===== src/rtl/prefetch_fifo_line_reader.sv =====
// rtl/prefetch_fifo_line_reader.sv - pops one line of words from the prefetch FIFO and emits it as a pixel stream
// Tracks line/frame position and reports FIFO underflow (fill-and-continue or stall).
module prefetch_fifo_line_reader #(
  parameter int unsigned                 c_DATA_WIDTH     = 16,
  parameter int unsigned                 c_H_ACTIVE       = 1920,
  parameter int unsigned                 c_V_ACTIVE       = 1080,
  parameter logic [c_DATA_WIDTH-1:0]     c_FILL_DATA      = '0,
  parameter int unsigned                 c_UNDERFLOW_MODE = 0,
  parameter int unsigned                 c_CNT_WIDTH      = 16
) (
  input  logic                    rd_clk,
  input  logic                    rd_rst,
  input  logic [c_DATA_WIDTH-1:0] fifo_rd_data,
  input  logic                    fifo_rd_vld,
  output logic                    fifo_rd_en,
  input  logic                    frame_start,
  input  logic                    line_req,
  output logic                    pix_de,
  output logic [c_DATA_WIDTH-1:0] pix_data,
  output logic                    line_done,
  output logic                    frame_done,
  output logic [15:0]             line_cnt,
  output logic                    busy,
  output logic                    underflow,
  output logic                    req_overrun,
  output logic [c_CNT_WIDTH-1:0]  underflow_cnt
);

  typedef enum logic {IDLE, ACTIVE} state_t;

  localparam logic [15:0] c_PIX_LAST  = 16'(c_H_ACTIVE - 1);
  localparam logic [15:0] c_LINE_LAST = 16'(c_V_ACTIVE - 1);

  state_t      state_q, state_d;
  logic [15:0] pix_cnt_q, pix_cnt_d;
  logic        active, pop, uf_cycle, slot, last_slot;

  assign active    = (state_q == ACTIVE);
  assign pop       = active & fifo_rd_vld;
  assign uf_cycle  = active & ~fifo_rd_vld;
  // Mode 0 consumes a pixel slot every active cycle; mode 1 only on a real pop.
  assign slot      = (c_UNDERFLOW_MODE == 0) ? active : pop;
  assign last_slot = slot & (pix_cnt_q == c_PIX_LAST);

  // State is a flop, so these decodes are registered outputs.
  assign fifo_rd_en = active;
  assign busy       = active;

  always_ff @(posedge rd_clk or posedge rd_rst) begin
    if (rd_rst) begin
      state_q   <= IDLE;
      pix_cnt_q <= '0;
    end else begin
      state_q   <= state_d;
      pix_cnt_q <= pix_cnt_d;
    end
  end

  always_comb begin
    state_d   = state_q;
    pix_cnt_d = pix_cnt_q;
    if (frame_start) begin
      pix_cnt_d = '0;
      state_d   = line_req ? ACTIVE : IDLE;
    end else begin
      case (state_q)
        IDLE: begin
          if (line_req) begin
            state_d   = ACTIVE;
            pix_cnt_d = '0;
          end
        end
        ACTIVE: begin
          if (last_slot) begin
            state_d   = IDLE;
            pix_cnt_d = '0;
          end else if (slot) begin
            pix_cnt_d = pix_cnt_q + 16'd1;
          end
        end
        default: state_d = IDLE;
      endcase
    end
  end

  always_ff @(posedge rd_clk or posedge rd_rst) begin
    if (rd_rst) begin
      pix_de        <= 1'b0;
      pix_data      <= '0;
      line_done     <= 1'b0;
      frame_done    <= 1'b0;
      line_cnt      <= '0;
      underflow     <= 1'b0;
      req_overrun   <= 1'b0;
      underflow_cnt <= '0;
    end else begin
      pix_de     <= slot & ~frame_start;
      line_done  <= last_slot & ~frame_start;
      frame_done <= last_slot & ~frame_start & (line_cnt == c_LINE_LAST);

      if (!frame_start && active) begin
        if (c_UNDERFLOW_MODE == 0)
          pix_data <= fifo_rd_vld ? fifo_rd_data : c_FILL_DATA;
        else if (pop)
          pix_data <= fifo_rd_data;
      end

      if (frame_start) begin
        line_cnt      <= '0;
        underflow     <= 1'b0;
        req_overrun   <= 1'b0;
        underflow_cnt <= '0;
      end else begin
        if (last_slot)
          line_cnt <= (line_cnt == c_LINE_LAST) ? 16'd0 : line_cnt + 16'd1;
        if (uf_cycle) begin
          underflow <= 1'b1;
          if (underflow_cnt != {c_CNT_WIDTH{1'b1}})
            underflow_cnt <= underflow_cnt + 1'b1;
        end
        if (line_req && active)
          req_overrun <= 1'b1;
      end
    end
  end

endmodule


===== config.mk =====
export PLATFORM = asap7
export DESIGN_NAME = prefetch_fifo_line_reader
export DESIGN_NICKNAME = d
export VERILOG_FILES = /design/src/rtl/prefetch_fifo_line_reader.sv
export SDC_FILE = /design/constraint.sdc
export NUM_CORES = 1
export LEC_CHECK = 0
export ABC_CLOCK_PERIOD_IN_PS = 284
export CORE_MARGIN = 1
export CORE_UTILIZATION = 65
export CORNER = BC
export CTS_BUF_LIST = BUFx4_ASAP7_75t_R
export DETAILED_ROUTE_END_ITERATION = 12
export DONT_BUFFER_PORTS = 1
export PLACE_DENSITY_LB_ADDON = 0.25
export RECOVER_POWER = 25
export SETUP_SLACK_MARGIN = 15.0
export SYNTH_ARGS = -nofsm -noshare
export SYNTH_HDL_FRONTEND = slang
export SYNTH_SLANG_ARGS = --single-unit

===== constraint.sdc =====
# times in ps, capacitances in fF
create_clock -name rd_clk -period 284 [get_ports rd_clk]
set_clock_uncertainty 10 [all_clocks]
set_input_delay 28.4 -clock rd_clk [delete_from_list [all_inputs] [get_ports rd_clk]]
set_output_delay 28.4 -clock rd_clk [all_outputs]
set_load 2 [all_outputs]

==> results of run 1 <==
-- state kept, by name, summed over array words and instances (netlist names) --
| name | count |
|---|---|
| line_cnt | 16 |
| pix_cnt_q | 16 |
| pix_data | 16 |
| underflow_cnt | 16 |
| busy | 1 |
| frame_done | 1 |
| line_done | 1 |
| pix_de | 1 |
| req_overrun | 1 |
| underflow | 1 |
-- worst paths after layout --
check                                               from                            end  slack, ps  cells after the start
max                         underflow_cnt[5]$_DFFE_PP0P_   underflow_cnt[6]$_DFFE_PP0P_         33                      5
min                                      fifo_rd_data[0]        pix_data[0]$_DFFE_PP0P_          4                      4
max reg2reg                 underflow_cnt[5]$_DFFE_PP0P_   underflow_cnt[6]$_DFFE_PP0P_         33                      5
min reg2reg                underflow_cnt[15]$_DFFE_PP0P_  underflow_cnt[15]$_DFFE_PP0P_         31                      1
max in group asynchronous                         rd_rst      pix_cnt_q[14]$_DFFE_PP0P_        167                      5
min in group asynchronous                         rd_rst   underflow_cnt[7]$_DFFE_PP0P_         11                      4
-- stage by stage --
stage,worst slack [ps],hold WS (ps)
finish,32.69,3.770
global route,29.33,2.576
CTS,35.71,2.073
detailed placement,39.33,14.65
global placement,44.23,14.69
floorplan,55.43,21.30
-- cell usage after synthesis, drive strengths merged --
cell        n  area [um^2]
XNOR2       3       0.4957
INV        69        3.018
DFFASRHQN  70        26.54
AO22        2       0.2624
OR3        26        2.435
NAND3       1       0.1604
AOI211      1       0.1750
AOI21       6       0.6998
TIEHI       1      0.04374
AND4        6       0.6124
NOR2       15        1.312
OA21        7       0.7144
AND2       10       0.9331
OR2         8       0.7290
XOR2        2       0.3208
AND3       35        3.062
AO32        5       0.5832
NOR3        6       0.9623
AND5        1       0.1166
OAI21      21        2.449
AO21       31        2.741
AO31        1       0.2333
OA211      13        1.516
OA22        2       0.2916
NAND2       6       0.5249
AO221       1       0.1458
OR5         7       0.8165
OR4        16        1.648
BUF        19        1.618
-- routing by layer --
layer / share of wire (%) / up-vias
M5: 4.9 / 0
M3: 52 / 320
M1: - / 1498
M6: 0 / 0
M7: 0 / -
M2: 31 / 2264
M4: 12 / 60
-- cell families (layout without fill, tap and decap cells) --
group	Yosys count	count (layout)
and+or+nand+nor	137	137
AOI/OAI and AO/OA	90	90
buffers and inverters	88	137
DFF	70	70
xor gates and xnor gates	5	5
other	1	70
-- power groups by stage --
stage          clock [uW]  combinational (uW)  sequential, uW
6_report              221                99.8             256
5_1_grt               232                 105             257
4_1_cts               221                99.1             256
3_5_place_dp            0                83.1             263
3_3_place_gp            0                82.0             262
2_1_floorplan           0                82.0             261
-- layout make-up --
cell class,instances,area (um^2)
Clock inverter,6,0.3645
Timing Repair Buffer,52,3.893
Multi-Input combinational cell,232,23.94
Fill cell,362,18.04
Tie cell,70,3.062
Inverter,69,3.018
Sequential cell,70,26.54
Tap cell,66,1.925
Clock buffer,10,1.021
-- worst register-to-register path, stage by stage (launching register included) --
cell and delay (ps):
DFFASRHQNx1 56, OR4x2 42, OR3x2 35, OAI21x1 43, OR3x4 34, AND3x1 18
==> flow_metrics.tcl, run 1 <==
set metrics [dict create \
    outcome "finished clean" \
    crit_fanout 14 \
    stdcell_count 575 \
    p_sw_uw 205.7 \
    cts_setup_buffers 0 \
    port_buffers 0 \
    vias 4142 \
    yosys.area_share.xor_xnor_pct 1.480 \
    routed_via_density 7.203 \
    avgSynthCellArea_um2 0.1411 \
    mostFrequentLayoutCells "DFFASRHQNx1 (70), TIEHIx1 (70), INVx1 (69)" \
    fp.dieH_um 11.21 \
    die_x_um 11.21 \
    totalPowerFinal_uw 577.6 \
    critPathRequiredTime_ps 307 \
    synthAdderAreaFrac_pct 0 \
    drc_errors 0 \
    power.leakage_uw 0.02846 \
    cap_viol_max_count 0 \
    synth_comb_area_leader "simple AND/OR/NAND/NOR gates" \
    fin_util_pct 77.95 \
    critPathLaunchType "register" \
    ios 76 \
    grt.overflow.total 0 \
    ir_drop_v 0.002719 \
    hold_path.class "in -> reg" \
    crit_slowest_cell "DFFASRHQNx1" \
    m2_usage_pct 23.44 \
    clkPwrFrac_pct 38.3 \
    core.rowCount 33 \
    powerDensity_nw_per_um2 9059 \
    finalHoldViolations 0 \
    gp_congestion 0.5513 \
    wirelength_um 1106 \
    grt_max_degree 35 \
    synth-compound-area-share_pct 17.79 \
    syn2layout_area_growth_pct 15.60 \
    grt_pass1_wl_um 1792 \
    place_area_um2 59.19 \
    use_m4_pct 3.809 \
    postRouteAntennaNets 0 \
    wire_per_inst_um 1.923 \
    setup_viol 0 \
    cts_tree "done" \
    swShare_pct 35.62 \
    dp.cells 515 \
    die-area_um2 125.7 \
    top_usage_layer "M3" \
    post_synth_instance_area_um2 55.16 \
    cp_cell_sequence "OR4x2 -> OR3x2 -> OAI21x1 -> OR3x4 -> AND3x1" \
    cts.path.max_buffers 2 \
    hold_buffers 44 \
    cp.arrival_ps 274 \
    max_freq_ghz 3.979 \
    clk_pin_slew_ps 18 \
    slowest_delay_ps 56 \
    initialDrtViolationCount 113 \
    m2Wirelength_um 342 \
    routed-wl-m4_um 135 \
    core-area_um2 81.79 \
    initial_core_util_pct 67.43 \
    htreeDepth 3 \
    path_buf_inv 0 \
    drv_slew 0 \
    wl_m3_um 574 \
    seqPwrFrac_pct 44.4 \
    final_cell_area_um2 63.76 \
    diodes 0 \
    finalSetupTns_ps 0 \
    firstDrtPassIters 4 \
    grt.total_usage_pct 11.03 \
    clock_sinks 70 \
    use_m3_pct 23.44 \
    cts_resized 0 \
    p_int_uw 371.8 \
    synth_seq_cells 70 \
    layout-drive-gt1-share_pct 23.77 \
    post-route-period-util_pct 88.49 \
    synthCells 391 \
    grt_pass1_vias 3834 \
    clkLatencyLatePin_ps 47 \
    maxSlewHeadroom_pct 64.54 \
    crit_family "simple AND/OR/NAND/NOR gates" \
    synth_simple_gate_area_share_pct 24.13 \
    ys_types 38 \
    rsz0062_at_grt "false" \
    finalNetCount 525 \
    critPathKind "reg -> reg" \
    ys_seq_area_share_pct 48.11 \
    tightest_slew_ps 113.5 \
    dp_hpwl_um 747.7 \
    endpoint_kind "register" \
    period_needed_ps 251.3 \
    cts_inserted_buffers 9 \
    comb_power_share_pct 17.3 \
    clockRootBuffer "BUFx4" \
    ys.warnings.count 1 \
]
Note: power is estimated with default switching activity, not from simulation.
==> inputs of run 2 (changes only) <==
--- a/constraint.sdc
+++ b/constraint.sdc
@@ -3,4 +3,4 @@
 set_clock_uncertainty 10 [all_clocks]
 set_input_delay 28.4 -clock rd_clk [delete_from_list [all_inputs] [get_ports rd_clk]]
 set_output_delay 28.4 -clock rd_clk [all_outputs]
-set_load 2 [all_outputs]
+set_load 0.5 [all_outputs]
==> run 2 against run 1 <==
- clock power is 4% higher
- core utilization down 0.43 points
- via count fell by 0.68%
- cell count decreased by 1.0%
- sequential share of layout area is 0.23 points higher
- largest cell class unchanged
- sequential power about the same
- non-clock buffer count fell by 5
- register-to-register slack hardly changed
- critical path type unchanged
- flip-flop and latch count stayed put
==> flow_metrics.tcl, run 2 (synthesis gave the netlist of run 1 again) <==
set metrics [dict create \
    critPathRequiredTime_ps 308 \
    dp_hpwl_um 731.4 \
    cts_inserted_buffers 9 \
    die-area_um2 125.7 \
    wirelength_um 1090 \
    vias 4114 \
    comb_power_share_pct 15.7 \
    cts_setup_buffers 0 \
    grt_pass1_wl_um 1760 \
    layout-drive-gt1-share_pct 22.86 \
    stdcell_count 569 \
    setup_viol 0 \
    ios 76 \
    cts.path.max_buffers 2 \
    core-area_um2 81.79 \
    outcome "finished clean" \
    p_sw_uw 198.0 \
    powerDensity_nw_per_um2 9090 \
    firstDrtPassIters 4 \
    wl_m3_um 560 \
    clkLatencyLatePin_ps 47 \
    drc_errors 0 \
    dp.cells 514 \
    fp.dieH_um 11.21 \
    drv_slew 0 \
    wire_per_inst_um 1.916 \
    swShare_pct 34.36 \
    syn2layout_area_growth_pct 14.96 \
    clock_sinks 70 \
    cts_tree "done" \
    routed-wl-m4_um 154 \
    initial_core_util_pct 67.43 \
    grt_pass1_vias 3726 \
    seqPwrFrac_pct 44.5 \
    critPathLaunchType "register" \
    finalHoldViolations 0 \
    max_freq_ghz 3.986 \
    cap_viol_max_count 0 \
    reg2reg_setup_slack_ps 33 \
    port_buffers 0 \
    cp.arrival_ps 275 \
    maxSlewHeadroom_pct 31.58 \
    routed_via_density 7.230 \
    hold_path.class "in -> reg" \
    crit_slowest_cell "DFFASRHQNx1" \
    core.rowCount 33 \
    critPathKind "reg -> reg" \
    cts_resized 0 \
    rsz0062_at_grt "false" \
    initialDrtViolationCount 183 \
    clk_pin_slew_ps 18 \
    finalSetupTns_ps 0 \
    crit_fanout 9 \
    endpoint_kind "register" \
    tightest_slew_ps 218.9 \
    crit_family "simple AND/OR/NAND/NOR gates" \
    clkPwrFrac_pct 39.8 \
    postRouteAntennaNets 0 \
    path_buf_inv 1 \
    diodes 0 \
    grt_max_degree 71 \
    clockRootBuffer "BUFx4" \
    cp_cell_sequence "OR4x1 -> OR2x2 -> OR3x1 -> OR5x1 -> AOI21x1 -> BUFx2" \
    m2Wirelength_um 321 \
    power.leakage_uw 0.02826 \
    gp_congestion 0.5635 \
    die_x_um 11.21 \
    ir_drop_v 0.002535 \
    mostFrequentLayoutCells "DFFASRHQNx1 (70), TIEHIx1 (70), INVx1 (69)" \
    slowest_delay_ps 57 \
    period_needed_ps 250.9 \
    grt.total_usage_pct 10.93 \
    post-route-period-util_pct 88.34 \
    p_int_uw 378.3 \
    htreeDepth 3 \
    finalNetCount 520 \
    grt.overflow.total 0 \
]
run 2: cell count changes in the layout (fill, tap and decap cells not counted), sizes merged:
| cell | change |
|---|---|
| INV | -2 |
| BUF | -4 |
run 2: area by class of cell:
| type | instances | area (um^2) |
|---|---|---|
| Fill cell | 383 | 18.39 |
| Multi-Input combinational cell | 232 | 23.94 |
| Sequential cell | 70 | 26.54 |
| Timing Repair Buffer | 47 | 3.514 |
| Inverter | 69 | 3.018 |
| Tap cell | 66 | 1.925 |
| Clock buffer | 11 | 1.123 |
| Tie cell | 70 | 3.062 |
| Clock inverter | 4 | 0.2916 |
run 2: timing repair:
action,4_1_cts,5_1_grt
hold buffers,40,0
hold endpoints to repair,32,0
endpoints found under the setup margin,0,0
run 2: final timing paths:
| path | start | endpoint | cells past startpoint |
|---|---|---|---|
| max | pix_cnt_q[3]$_DFFE_PP0P_ | line_cnt[5]$_DFFE_PP0P_ | 6 |
| min | fifo_rd_data[15] | pix_data[15]$_DFFE_PP0P_ | 4 |
| max reg2reg | pix_cnt_q[3]$_DFFE_PP0P_ | line_cnt[5]$_DFFE_PP0P_ | 6 |
| min reg2reg | underflow_cnt[15]$_DFFE_PP0P_ | underflow_cnt[15]$_DFFE_PP0P_ | 1 |
| max in group asynchronous | rd_rst | pix_cnt_q[0]$_DFFE_PP0P_ | 2 |
| min in group asynchronous | rd_rst | pix_data[0]$_DFFE_PP0P_ | 2 |
run 2: stage by stage:
stage	cell area (um^2)	utilization (%)	total power [uW]	hold slack, ps	worst slack (ps)
floorplan	58.17	-	335.3	21.30	55.43
global placement	59.11	72.26	335.9	14.81	44.29
detailed placement	59.11	72.26	337.8	14.71	41.02
CTS	63.44	77.56	576.0	2.774	35.97
global route	63.41	77.52	594.4	2.182	28.35
finish	63.41	77.52	576.4	3.339	33.12
run 2: worst register-to-register path: stages (launching register included):
cell	delay (ps)
DFFASRHQNx1	57
OR4x1	40
OR2x2	31
OR3x1	39
OR5x1	39
AOI21x1	9
BUFx2	15
run 2: power groups by stage:
stage | clock network (uW) | registers, uW | logic, uW
finish | 229 | 256 | 90.6
global route | 241 | 257 | 95.8
CTS | 230 | 256 | 89.8
detailed placement | 0 | 263 | 75.2
global placement | 0 | 262 | 73.9
floorplan | 0 | 261 | 74.6
run 2: metal layers:
metal,vias up,GRT usage (%),share of wire [%]
M1,1487,-,-
M2,2192,23.57,29
M3,367,23.02,51
M4,68,3.454,14
M5,0,3.552,4.9
M6,0,0,0
M7,-,0,0
